**config.mk**
```make
export PLATFORM = ihp-sg13g2
export DESIGN_NAME = hazard_scoreboard_flat
export DESIGN_NICKNAME = d
export VERILOG_FILES = /design/src/rtl/hazard_scoreboard_pkg.sv /design/src/rtl/hazard_scoreboard_if.sv /design/src/rtl/hazard_scoreboard_stage.sv /design/src/rtl/hazard_scoreboard.sv /design/src/flat_wrapper.sv
export SDC_FILE = /design/constraint.sdc
export NUM_CORES = 1
export LEC_CHECK = 0
export ABC_AREA = 1
export BUFFER_PORTS_ARGS = -buffer_cell sg13g2_buf_2
export CAP_MARGIN = 10
export CORE_MARGIN = 35
export CORE_UTILIZATION = 56
export CTS_BUF_LIST = sg13g2_buf_8
export DETAILED_ROUTE_END_ITERATION = 6
export PLACE_DENSITY = 0.91
export SYNTH_ARGS = -nofsm -noshare
export SYNTH_HDL_FRONTEND = slang
export SYNTH_SLANG_ARGS = --single-unit
```
**constraint.sdc**
```tcl
create_clock -name clk -period 2.1 [get_ports clk]
set_input_delay 0.105 -clock clk [delete_from_list [all_inputs] [get_ports clk]]
set_output_delay 0.105 -clock clk [all_outputs]
set_load 0.1 [all_outputs]
```
**src/rtl/hazard_scoreboard_pkg.sv**
```systemverilog
// Shared types for the hazard scoreboard: shadow-pipe entry layout, sizes and
// the bubble constant.
package hazard_scoreboard_pkg;

  localparam int NREG   = 8;
  localparam int AW     = 3;
  localparam int CNT_W  = 16;
  localparam int NSTAGE = 3;  // EXE, MEM, WB

  typedef struct packed {
    logic          valid;
    logic [AW-1:0] rd;
    logic          we;
    logic          load;
  } stage_t;

  localparam stage_t BUBBLE = '{valid: 1'b0, rd: '0, we: 1'b0, load: 1'b0};

  function automatic logic writes_reg(input stage_t s, input logic [AW-1:0] r);
    return s.valid & s.we & (s.rd == r);
  endfunction

endpackage

```
**src/rtl/hazard_scoreboard_if.sv**
```systemverilog
// ID-stage request and pipeline-control bundle between the core and the
// hazard scoreboard.
interface hazard_scoreboard_if
  import hazard_scoreboard_pkg::*;
#(
  parameter int NREG  = hazard_scoreboard_pkg::NREG,
  parameter int AW    = hazard_scoreboard_pkg::AW,
  parameter int CNT_W = hazard_scoreboard_pkg::CNT_W
);

  logic             id_valid;
  logic [AW-1:0]    Rs_id;
  logic [AW-1:0]    Rd_id;
  logic             rs_used_id;
  logic             rd_used_id;
  logic             reg_write_id;
  logic             mem_read_id;
  logic             flush;
  logic             stall;
  logic             pc_write;
  logic             ifid_write;
  logic             bubble_exe;
  logic [NREG-1:0]  busy_mask;
  logic [CNT_W-1:0] stall_count;

  modport master (
    output id_valid, Rs_id, Rd_id, rs_used_id, rd_used_id,
           reg_write_id, mem_read_id, flush,
    input  stall, pc_write, ifid_write, bubble_exe, busy_mask, stall_count
  );

  modport slave (
    input  id_valid, Rs_id, Rd_id, rs_used_id, rd_used_id,
           reg_write_id, mem_read_id, flush,
    output stall, pc_write, ifid_write, bubble_exe, busy_mask, stall_count
  );

endinterface

```
**src/rtl/hazard_scoreboard_stage.sv**
```systemverilog
// One shadow-pipe entry: a registered stage_t that loads a bubble when killed.
module scoreboard_stage
  import hazard_scoreboard_pkg::*;
(
  input  logic   clk,
  input  logic   rst_n,
  input  logic   kill_i,
  input  stage_t entry_i,
  output stage_t entry_o
);

  stage_t entry_q;
  stage_t entry_d;

  always_comb begin
    entry_d = kill_i ? BUBBLE : entry_i;
  end

  always_ff @(posedge clk) begin
    if (!rst_n) begin
      entry_q <= BUBBLE;
    end else begin
      entry_q <= entry_d;
    end
  end

  assign entry_o = entry_q;

endmodule

```
**src/rtl/hazard_scoreboard.sv**
```systemverilog
// Load-use hazard detector: shadows EXE/MEM/WB destinations, stalls one cycle
// on a load-use dependency, applies branch flush and counts stall cycles.
module hazard_scoreboard
  import hazard_scoreboard_pkg::*;
#(
  parameter int NREG  = hazard_scoreboard_pkg::NREG,
  parameter int AW    = hazard_scoreboard_pkg::AW,
  parameter int CNT_W = hazard_scoreboard_pkg::CNT_W
) (
  input logic                clk,
  input logic                rst_n,
  hazard_scoreboard_if.slave sb
);

  stage_t            pipe_q [NSTAGE];
  stage_t            pipe_d [NSTAGE];
  logic [NSTAGE-1:0] kill;
  stage_t            exe;
  logic              operand_hit;
  logic              stall_c;
  logic              issue;
  logic [NREG-1:0]   busy;
  logic [CNT_W-1:0]  cnt_q;
  logic [CNT_W-1:0]  cnt_d;

  assign exe = pipe_q[0];

  // Only a load in EXE stalls; ALU results reach the consumer by forwarding.
  always_comb begin
    operand_hit = (sb.rs_used_id & (sb.Rs_id == exe.rd)) |
                  (sb.rd_used_id & (sb.Rd_id == exe.rd));
    stall_c     = rst_n & sb.id_valid & exe.valid & exe.we & exe.load &
                  operand_hit & ~sb.flush;
    issue       = sb.id_valid & ~stall_c & ~sb.flush;
  end

  always_comb begin
    pipe_d[0] = BUBBLE;
    if (issue) begin
      pipe_d[0].valid = 1'b1;
      pipe_d[0].rd    = sb.Rd_id;
      pipe_d[0].we    = sb.reg_write_id;
      pipe_d[0].load  = sb.mem_read_id;
    end
    pipe_d[1] = pipe_q[0];
    pipe_d[2] = pipe_q[1];
    kill      = '0;
    kill[1]   = sb.flush;  // the taken branch's shadow in EXE must not reach MEM
  end

  for (genvar gi = 0; gi < NSTAGE; gi++) begin : g_stage
    scoreboard_stage u_stage (
      .clk     (clk),
      .rst_n   (rst_n),
      .kill_i  (kill[gi]),
      .entry_i (pipe_d[gi]),
      .entry_o (pipe_q[gi])
    );
  end

  for (genvar gi = 0; gi < NREG; gi++) begin : g_busy
    localparam logic [AW-1:0] IDX = AW'(gi);
    logic hit;
    always_comb begin
      hit = 1'b0;
      for (int s = 0; s < NSTAGE; s++) begin
        hit = hit | writes_reg(pipe_q[s], IDX);
      end
    end
    assign busy[gi] = rst_n & hit;
  end

  always_comb begin
    cnt_d = cnt_q;
    if (stall_c && (cnt_q != {CNT_W{1'b1}})) begin
      cnt_d = cnt_q + CNT_W'(1);
    end
  end

  always_ff @(posedge clk) begin
    if (!rst_n) begin
      cnt_q <= '0;
    end else begin
      cnt_q <= cnt_d;
    end
  end

  assign sb.stall       = stall_c;
  assign sb.pc_write    = ~stall_c;
  assign sb.ifid_write  = ~stall_c;
  assign sb.bubble_exe  = rst_n & (stall_c | sb.flush);
  assign sb.busy_mask   = busy;
  assign sb.stall_count = cnt_q;

endmodule

```
**src/flat_wrapper.sv**
```systemverilog
// flat-port wrapper written by rule: the top's interface ports become plain ports
module hazard_scoreboard_flat import hazard_scoreboard_pkg::*;
#(
  parameter int NREG  = hazard_scoreboard_pkg::NREG,
  parameter int AW    = hazard_scoreboard_pkg::AW,
  parameter int CNT_W = hazard_scoreboard_pkg::CNT_W
)
  (clk, rst_n, sb_id_valid, sb_Rs_id, sb_Rd_id, sb_rs_used_id, sb_rd_used_id, sb_reg_write_id, sb_mem_read_id, sb_flush, sb_stall, sb_pc_write, sb_ifid_write, sb_bubble_exe, sb_busy_mask, sb_stall_count);
  hazard_scoreboard_if #(.NREG(NREG), .AW(AW), .CNT_W(CNT_W)) sb_i ();
  input logic clk;
  input logic rst_n;
  input wire logic [$bits(sb_i.id_valid)-1:0] sb_id_valid;
  input wire logic [$bits(sb_i.Rs_id)-1:0] sb_Rs_id;
  input wire logic [$bits(sb_i.Rd_id)-1:0] sb_Rd_id;
  input wire logic [$bits(sb_i.rs_used_id)-1:0] sb_rs_used_id;
  input wire logic [$bits(sb_i.rd_used_id)-1:0] sb_rd_used_id;
  input wire logic [$bits(sb_i.reg_write_id)-1:0] sb_reg_write_id;
  input wire logic [$bits(sb_i.mem_read_id)-1:0] sb_mem_read_id;
  input wire logic [$bits(sb_i.flush)-1:0] sb_flush;
  output wire logic [$bits(sb_i.stall)-1:0] sb_stall;
  output wire logic [$bits(sb_i.pc_write)-1:0] sb_pc_write;
  output wire logic [$bits(sb_i.ifid_write)-1:0] sb_ifid_write;
  output wire logic [$bits(sb_i.bubble_exe)-1:0] sb_bubble_exe;
  output wire logic [$bits(sb_i.busy_mask)-1:0] sb_busy_mask;
  output wire logic [$bits(sb_i.stall_count)-1:0] sb_stall_count;
  assign sb_i.id_valid = sb_id_valid;
  assign sb_i.Rs_id = sb_Rs_id;
  assign sb_i.Rd_id = sb_Rd_id;
  assign sb_i.rs_used_id = sb_rs_used_id;
  assign sb_i.rd_used_id = sb_rd_used_id;
  assign sb_i.reg_write_id = sb_reg_write_id;
  assign sb_i.mem_read_id = sb_mem_read_id;
  assign sb_i.flush = sb_flush;
  assign sb_stall = sb_i.stall;
  assign sb_pc_write = sb_i.pc_write;
  assign sb_ifid_write = sb_i.ifid_write;
  assign sb_bubble_exe = sb_i.bubble_exe;
  assign sb_busy_mask = sb_i.busy_mask;
  assign sb_stall_count = sb_i.stall_count;
  hazard_scoreboard #(.NREG(NREG), .AW(AW), .CNT_W(CNT_W)) u_core (.clk(clk), .rst_n(rst_n), .sb(sb_i));
endmodule
```
==> metrics.txt, run 1 <==
# TYPE chip_impl_metric gauge
chip_impl_metric{name="grt_pass1_vias",unit=""} 1624
chip_impl_metric{name="clock_tree_buffer_depth",unit=""} 2
chip_impl_metric{name="setup.reg_to_reg.worst_slack",unit="ns"} 0.22
chip_impl_info{name="cp_top_family",value="simple AND/OR/NAND/NOR gates"} 1
chip_impl_metric{name="cts_h_tree_lvls",unit=""} 3
chip_impl_metric{name="tns",unit="ns"} 0
chip_impl_metric{name="postRouteWirelength",unit="mm"} 6.720
chip_impl_metric{name="metal3_length",unit="mm"} 3.039
chip_impl_metric{name="final_cells",unit=""} 317
chip_impl_metric{name="slowest_delay",unit="ns"} 0.25
chip_impl_metric{name="final_critical_path_setup_slack",unit="ns"} 0.2240
chip_impl_metric{name="drtAntennaViolNets",unit=""} 0
chip_impl_metric{name="grt_use_total",unit="%"} 4.216
chip_impl_metric{name="num_tap_cells",unit=""} 0
chip_impl_info{name="end_kind",value="register"} 1
chip_impl_metric{name="globalplace.congestion",unit=""} 0.5138
chip_impl_metric{name="syn-cell-area",unit="µm²"} 3271
chip_impl_metric{name="clock_sink_count",unit=""} 32
chip_impl_metric{name="fillerInstances",unit=""} 256
chip_impl_metric{name="synth_cell_types",unit=""} 23
chip_impl_metric{name="timing_max_transition_violations_final",unit=""} 0
chip_impl_metric{name="iteration_count_of_the_initial_detailed_routing_pass",unit=""} 4
chip_impl_metric{name="drt-metal2-wl",unit="mm"} 3.486
chip_impl_metric{name="num_vias",unit=""} 1694
chip_impl_metric{name="timing.clock.skew",unit="ns"} 0.002574
chip_impl_metric{name="vias_per_cell",unit=""} 5.344
chip_impl_metric{name="area_growth_syn_to_layout",unit="%"} 23.79
chip_impl_metric{name="cellPowerDensity",unit="nW/µm²"} 334.2
chip_impl_metric{name="detail_route.wl_per_cell",unit="µm"} 21.20
chip_impl_info{name="yosysTopAreaCell",value="dfrbpq_1"} 1
chip_impl_metric{name="starting_density_of_the_core",unit="%"} 59.68
chip_impl_metric{name="critical_path_peak_fanout",unit=""} 6
chip_impl_metric{name="number_of_diodes_added_for_antenna_fixing",unit=""} 0
chip_impl_info{name="clock-root-buffer",value="buf_8"} 1
chip_impl_metric{name="post_cts_resize_count",unit=""} 0
chip_impl_metric{name="grt-ovfl-total",unit=""} 0
chip_impl_metric{name="cts-buffers-inserted",unit=""} 9
chip_impl_metric{name="worst_pin_slew",unit="ns"} 0.2593
chip_impl_metric{name="critPathArrivalTime",unit="ns"} 1.92
chip_impl_metric{name="timing.max_slew.rel_slack",unit="%"} 89.66
chip_impl_metric{name="core",unit="µm²"} 5481
chip_impl_metric{name="grt_first_pass_wirelength",unit="mm"} 10.11
chip_impl_info{name="r2r_end",value="u_core.sb.stall_count[1]$_SDFFE_PN0P_"} 1
chip_impl_metric{name="place_ws",unit="ns"} 0.2369
chip_impl_metric{name="synth_top_cell_area_share",unit="%"} 47.92
chip_impl_metric{name="dieWidth",unit="µm"} 146.4
chip_impl_metric{name="synth-seq-cells",unit=""} 32
chip_impl_info{name="outcome",value="finished clean"} 1
chip_impl_info{name="worst-setup-path-type",value="register to register"} 1
chip_impl_metric{name="synth-warning-count",unit=""} 1
chip_impl_metric{name="drt_drc_violations_left",unit=""} 0
chip_impl_metric{name="drv_fanout",unit=""} 0
chip_impl_metric{name="height_of_the_die",unit="µm"} 146.4
chip_impl_metric{name="vdd.ir_drop.worst",unit="mV"} 3.535
chip_impl_info{name="crit_chain",value="nand2_2 -> nor3_2 -> nand4_1 -> nor3_2 -> nand3_1 -> nor3_2 -> nand3_1 -> buf_1 -> buf_1 -> nand2_1 -> nand2_1 -> a21oi_1"} 1
chip_impl_metric{name="dieArea",unit="µm²"} 21440
chip_impl_metric{name="p_total",unit="W"} 0.001353
chip_impl_metric{name="initial_antenna_violation_count",unit=""} 0
chip_impl_metric{name="post_route_cells_drive_above_1_share",unit="%"} 18.30
chip_impl_info{name="rsz_0062_raised_after_global_routing",value="false"} 1
chip_impl_info{name="worstSetupStartpointType",value="register"} 1
chip_impl_metric{name="number_of_instances_in_the_placed_design",unit=""} 308
chip_impl_metric{name="grt_start_max_net_pins",unit=""} 9
chip_impl_metric{name="seq_area_frac_synth",unit="%"} 47.92
chip_impl_metric{name="data_required_time_of_the_worst_path",unit="ns"} 2.14
chip_impl_metric{name="hold_fails_final_rpt",unit=""} 0
chip_impl_metric{name="post_cts.repair.setup_buffers",unit=""} 0
chip_impl_metric{name="setup_viol",unit=""} 0
chip_impl_metric{name="place.detailed.hpwl",unit="mm"} 5.621
chip_impl_info{name="highest_delay_cell_along_the_critical_path",value="nand4_1"} 1
chip_impl_metric{name="synth_cells",unit=""} 236
chip_impl_metric{name="floorplan.rows",unit=""} 19
chip_impl_metric{name="worst_hold_path.num_cells",unit=""} 2
chip_impl_info{name="hold_path.startpoint",value="sb_mem_read_id"} 1
chip_impl_metric{name="period_needed",unit="ns"} 1.876
chip_impl_info{name="critical_path.reg2reg.startpoint",value="u_core.sb.stall_count[0]$_SDFFE_PN0P_"} 1
chip_impl_metric{name="cts_hold_buffers",unit=""} 0
chip_impl_metric{name="ios",unit=""} 42
chip_impl_metric{name="crit_buf_inv",unit=""} 2
chip_impl_info{name="timing.hold.worst_endpoint",value="u_core.g_stage[0].u_stage.entry_o[0]$_SDFF_PN0_"} 1
chip_impl_metric{name="layout_worst_path_cycle_share",unit="%"} 89.33
chip_impl_info{name="critical-path-top-cell-by-count",value="nor3_2"} 1
chip_impl_metric{name="detailroute.wirelength.metal4",unit="µm"} 186
chip_impl_metric{name="worst_skew_pair_later_pin_latency",unit="ns"} 0.17
chip_impl_metric{name="achievable-frequency",unit="GHz"} 0.5331
chip_impl_metric{name="port-buffer-count",unit=""} 41
chip_impl_info{name="tritoncts",value="done"} 1
chip_impl_metric{name="dr.first_iter.drc_count",unit=""} 139
chip_impl_metric{name="drv_cap",unit=""} 0
chip_impl_metric{name="power.static_leakage",unit="nW"} 111.6
chip_impl_metric{name="clk_transition_reported_paths",unit="ns"} 0.02
chip_impl_info{name="worst_hold_path_class",value="primary input to register"} 1
chip_impl_metric{name="syn-mean-instance-area",unit="µm²"} 13.86
chip_impl_info{name="ranking_of_synthesized_cells_by_area",value="dfrbpq_1, nand3_1, nand2_1, nor2_1, inv_1"} 1
chip_impl_metric{name="fin_nets",unit=""} 333
chip_impl_metric{name="timing.reg2reg.worst_path_depth",unit=""} 12
## metal layers
metal	up-vias	GRT usage, %	part of all wire (%)
Metal5	-	0	0.10
Metal4	2	0	2.8
Metal3	48	7.005	45
Metal2	732	10.17	52
Metal1	912	-	-
## state kept, by name, indices dropped and copies added, names as in the netlist
signal and cells:
u_core.g_stage.u_stage.entry_o 16, u_core.sb.stall_count 16
## through the flow
step	hold slack (ns)	area [µm²]	utilization, %
2_1_floorplan	0.1951	3496	-
3_3_place_gp	0.2585	3837	70.01
3_5_place_dp	0.2626	3837	70.01
4_1_cts	0.08575	4050	73.88
5_1_grt	0.08169	4050	73.88
6_report	0.09303	4050	73.88
## cell type report
class / count / area (µm²) / area share (%)
Clock buffer: 9 / 212.3 / 5.242
Inverter: 37 / 203.2 / 5.018
Multi-Input combinational cell: 159 / 1412 / 34.86
Sequential cell: 32 / 1568 / 38.71
Tie cell: 32 / 232.2 / 5.735
Timing Repair Buffer: 48 / 422.8 / 10.44
## where the power goes
part	switching [W]	internal (W)
registers	0.00000279	0.000832
clock network	0.000164	0.000313
logic	0.0000263	0.0000146
total	0.000193	0.00116
## cell usage after synthesis
master    count
inv_1        36
nand2_1      33
nand3_1      33
dfrbpq_1     32
nor2_1       28
a21oi_1      18
nor3_1       11
nor2b_1       8
and2_1        5
buf_1         4
nand2_2       4
xnor2_1       4
xor2_1        4
nor3_2        3
buf_4         2
nand2b_1      2
nand4_1       2
o21ai_1       2
a22oi_1       1
buf_8         1
inv_2         1
nor4_1        1
tiehi         1
## kinds of logic after synthesis
logic type | synth area share [%]
AOI/OAI and AO/OA | 5.878
other | 0.2219
xor gates and xnor gates | 3.550
DFF | 47.92
and+or+nand+nor | 33.72
buffers and inverters | 8.708
## placed cells by master (no fill, tap or decap), drive strengths merged
cell type,count
nand2b,2
and2,5
buf,57
a21oi,18
nor3,14
dfrbpq,32
nor2,28
tiehi,32
a22oi,1
xnor2,4
nand4,2
inv,37
nor4,1
nand3,33
nand2,37
o21ai,2
nor2b,8
xor2,4
## worst max-delay path by stage
stage | startpoint | to | slack (ns) | depth (start not counted)
detailed placement | u_core.sb.stall_count[0]$_SDFFE_PN0P_ | u_core.sb.stall_count[1]$_SDFFE_PN0P_ | 0.24 | 12
CTS | u_core.sb.stall_count[0]$_SDFFE_PN0P_ | u_core.sb.stall_count[1]$_SDFFE_PN0P_ | 0.23 | 12
global route | u_core.sb.stall_count[1]$_SDFFE_PN0P_ | u_core.sb.stall_count[1]$_SDFFE_PN0P_ | 0.04 | 12
finish | u_core.sb.stall_count[0]$_SDFFE_PN0P_ | u_core.sb.stall_count[1]$_SDFFE_PN0P_ | 0.22 | 12
global placement | u_core.sb.stall_count[1]$_SDFFE_PN0P_ | u_core.sb.stall_count[0]$_SDFFE_PN0P_ | 0.38 | 12
floorplan | u_core.sb.stall_count[3]$_SDFFE_PN0P_ | u_core.sb.stall_count[2]$_SDFFE_PN0P_ | 0.21 | 11
No activity file was read; power rests on OpenSTA's default activity.
==> run 2, diff against run 1 <==
--- a/config.mk
+++ b/config.mk
@@ -12,6 +12,7 @@
 export CORE_UTILIZATION = 56
 export CTS_BUF_LIST = sg13g2_buf_8
 export DETAILED_ROUTE_END_ITERATION = 6
+export HOLD_SLACK_MARGIN = 0.1
 export PLACE_DENSITY = 0.91
 export SYNTH_ARGS = -nofsm -noshare
 export SYNTH_HDL_FRONTEND = slang
==> run 2 against run 1 <==
Compared with the run above:
- clock power hardly changed
- cell count up 1.3%
- non-clock buffer count rose by 4
- final area is 1.6% higher
- global-route usage about the same
- power grew 0.37%
- hold slack gained 0.027 ns
- die area unchanged
- clock skew about the same
- via count up 0.59%
==> metrics.txt, run 2 (synthesis results as in run 1) <==
# TYPE chip_impl_metric gauge
chip_impl_info{name="outcome",value="finished clean"} 1
chip_impl_info{name="critical-path-top-cell-by-count",value="nor3_2"} 1
chip_impl_metric{name="drv_fanout",unit=""} 0
chip_impl_info{name="final_cell_mix",value="buf_2, inv_1, nand2_1, nand3_1"} 1
chip_impl_info{name="most_frequent_standard_cell_in_the_layout_excluding_fill_and_tap_cells",value="buf_2"} 1
chip_impl_info{name="cp_top_family",value="simple AND/OR/NAND/NOR gates"} 1
chip_impl_metric{name="drtAntennaViolNets",unit=""} 0
chip_impl_metric{name="starting_density_of_the_core",unit="%"} 59.68
chip_impl_metric{name="setup_viol",unit=""} 0
chip_impl_metric{name="data_required_time_of_the_worst_path",unit="ns"} 2.14
chip_impl_info{name="clock-root-buffer",value="buf_8"} 1
chip_impl_metric{name="number_of_diodes_added_for_antenna_fixing",unit=""} 0
chip_impl_metric{name="initial_antenna_violation_count",unit=""} 0
chip_impl_info{name="critical_path.reg2reg.startpoint",value="u_core.sb.stall_count[0]$_SDFFE_PN0P_"} 1
chip_impl_metric{name="grt_use_total",unit="%"} 4.243
chip_impl_metric{name="crit_buf_inv",unit=""} 2
chip_impl_metric{name="grt_first_pass_wirelength",unit="mm"} 10.17
chip_impl_metric{name="achievable-frequency",unit="GHz"} 0.5330
chip_impl_metric{name="clk_transition_reported_paths",unit="ns"} 0.02
chip_impl_metric{name="setup.reg_to_reg.worst_slack",unit="ns"} 0.22
chip_impl_metric{name="detail_route.wl_per_cell",unit="µm"} 21.16
chip_impl_metric{name="place.detailed.hpwl",unit="mm"} 5.621
chip_impl_metric{name="slowest_delay",unit="ns"} 0.25
chip_impl_metric{name="post_route_cells_drive_above_1_share",unit="%"} 18.07
chip_impl_metric{name="worst_hold_path.num_cells",unit=""} 3
chip_impl_metric{name="fin_nets",unit=""} 337
chip_impl_metric{name="post_cts_resize_count",unit=""} 0
chip_impl_metric{name="ios",unit=""} 42
chip_impl_metric{name="tns",unit="ns"} 0
chip_impl_info{name="rsz_0062_raised_after_global_routing",value="false"} 1
chip_impl_metric{name="grt-ovfl-total",unit=""} 0
chip_impl_metric{name="hold_fails_final_rpt",unit=""} 0
chip_impl_metric{name="area_growth_syn_to_layout",unit="%"} 25.79
chip_impl_metric{name="power.static_leakage",unit="nW"} 109.3
chip_impl_info{name="hold_path.startpoint",value="sb_Rd_id[2]"} 1
chip_impl_info{name="end_kind",value="register"} 1
chip_impl_metric{name="timing.reg2reg.worst_path_depth",unit=""} 12
chip_impl_metric{name="grt_pass1_vias",unit=""} 1628
chip_impl_metric{name="num_vias",unit=""} 1704
chip_impl_metric{name="drt-metal2-wl",unit="mm"} 3.592
chip_impl_info{name="crit_chain",value="nand2_2 -> nor3_2 -> nand4_1 -> nor3_2 -> nand3_1 -> nor3_2 -> nand3_1 -> buf_1 -> buf_1 -> nand2_1 -> nand2_1 -> a21oi_1"} 1
chip_impl_metric{name="drt_drc_violations_left",unit=""} 0
chip_impl_metric{name="core",unit="µm²"} 5481
chip_impl_info{name="r2r_end",value="u_core.sb.stall_count[1]$_SDFFE_PN0P_"} 1
chip_impl_info{name="worst-setup-path-type",value="register to register"} 1
chip_impl_metric{name="postRouteWirelength",unit="mm"} 6.792
chip_impl_metric{name="layout_worst_path_cycle_share",unit="%"} 89.33
chip_impl_metric{name="period_needed",unit="ns"} 1.876
chip_impl_metric{name="critPathArrivalTime",unit="ns"} 1.92
chip_impl_metric{name="height_of_the_die",unit="µm"} 146.4
chip_impl_metric{name="cellPowerDensity",unit="nW/µm²"} 330.1
chip_impl_metric{name="timing.clock.skew",unit="ns"} 0.002563
chip_impl_metric{name="metal3_length",unit="mm"} 3.042
chip_impl_metric{name="critical_path_peak_fanout",unit=""} 6
chip_impl_metric{name="port-buffer-count",unit=""} 41
chip_impl_metric{name="fillerInstances",unit=""} 250
chip_impl_metric{name="vdd.ir_drop.worst",unit="mV"} 3.533
chip_impl_metric{name="dieWidth",unit="µm"} 146.4
chip_impl_metric{name="cts_h_tree_lvls",unit=""} 3
chip_impl_metric{name="cts-buffers-inserted",unit=""} 9
chip_impl_metric{name="worst_skew_pair_later_pin_latency",unit="ns"} 0.17
chip_impl_metric{name="worst_pin_slew",unit="ns"} 0.2594
chip_impl_metric{name="final_cells",unit=""} 321
chip_impl_metric{name="drv_cap",unit=""} 0
chip_impl_metric{name="clock_sink_count",unit=""} 32
chip_impl_metric{name="dr.first_iter.drc_count",unit=""} 121
chip_impl_info{name="worst_hold_path_class",value="primary input to register"} 1
chip_impl_metric{name="iteration_count_of_the_initial_detailed_routing_pass",unit=""} 4
chip_impl_info{name="timing.hold.worst_endpoint",value="u_core.g_stage[0].u_stage.entry_o[4]$_SDFF_PN0_"} 1
chip_impl_metric{name="number_of_instances_in_the_placed_design",unit=""} 308
chip_impl_metric{name="globalplace.congestion",unit=""} 0.5138
chip_impl_metric{name="dieArea",unit="µm²"} 21440
chip_impl_metric{name="vias_per_cell",unit=""} 5.308
chip_impl_info{name="tritoncts",value="done"} 1
chip_impl_info{name="worstSetupStartpointType",value="register"} 1
chip_impl_metric{name="detailroute.wirelength.metal4",unit="µm"} 157
chip_impl_metric{name="clock_tree_buffer_depth",unit=""} 2
chip_impl_metric{name="timing.max_slew.rel_slack",unit="%"} 89.65
chip_impl_metric{name="num_tap_cells",unit=""} 0
chip_impl_metric{name="timing_max_transition_violations_final",unit=""} 0
chip_impl_metric{name="grt_start_max_net_pins",unit=""} 9
chip_impl_info{name="highest_delay_cell_along_the_critical_path",value="nand4_1"} 1
chip_impl_metric{name="floorplan.rows",unit=""} 19
-- run 2: cell types whose count changed in the layout (fill, tap and decap cells not counted), sizes merged --
cell / before / now
dlygate4sd3: 0 / 4
-- run 2: what timing repair did --
action | in CTS | in global routing
setup endpoints to repair | 0 | 0
hold buffers | 4 | 0
endpoints found under the hold margin | 4 | 0
setup buffers | 0 | 0
-- run 2: final cells by class --
class / instances / area [µm²] / share of cell area (%)
Sequential cell: 32 / 1568 / 38.10
Multi-Input combinational cell: 159 / 1412 / 34.30
Timing Repair Buffer: 52 / 488.1 / 11.86
Tie cell: 32 / 232.2 / 5.644
Clock buffer: 9 / 212.3 / 5.159
Inverter: 37 / 203.2 / 4.938
-- run 2: through the flow --
stage                     hold WS, ns  setup WS [ns]  util (%)  total power (W)  area, µm²
after global routing           0.1252        0.03830     75.07         0.001388       4115
after global placement         0.2585         0.3786     70.01        0.0008802       3837
after detailed placement       0.2626         0.2369     70.01        0.0008809       3837
after floorplan                0.1951         0.2133         -        0.0008670       3496
after CTS                      0.1112         0.2265     75.07         0.001362       4115
final                          0.1198         0.2240     75.07         0.001358       4115
-- run 2: worst max path at each step --
stage	slack, ns	endpoint	cells past startpoint	start
floorplan	0.21	u_core.sb.stall_count[2]$_SDFFE_PN0P_	11	u_core.sb.stall_count[3]$_SDFFE_PN0P_
global placement	0.38	u_core.sb.stall_count[0]$_SDFFE_PN0P_	12	u_core.sb.stall_count[1]$_SDFFE_PN0P_
detailed placement	0.24	u_core.sb.stall_count[1]$_SDFFE_PN0P_	12	u_core.sb.stall_count[0]$_SDFFE_PN0P_
CTS	0.23	u_core.sb.stall_count[1]$_SDFFE_PN0P_	12	u_core.sb.stall_count[0]$_SDFFE_PN0P_
global route	0.04	u_core.sb.stall_count[1]$_SDFFE_PN0P_	12	u_core.sb.stall_count[1]$_SDFFE_PN0P_
finish	0.22	u_core.sb.stall_count[1]$_SDFFE_PN0P_	12	u_core.sb.stall_count[0]$_SDFFE_PN0P_
-- run 2: power breakdown --
group | internal (W) | switching (W)
Combinational | 0.0000186 | 0.0000271
Clock | 0.000313 | 0.000165
Sequential | 0.000832 | 0.00000283
-- run 2: tightest hold or removal path, cell delays in order --
cell and delay, ns:
buf_2 0.06, inv_1 0.05, nor2_1 0.04
-- run 2: metal layers --
layer,vias up,track usage (%),share of wire [%]
Metal4,0,0,2.3
Metal3,44,6.972,45
Metal1,920,-,-
Metal2,740,10.33,53
Metal5,-,0,0
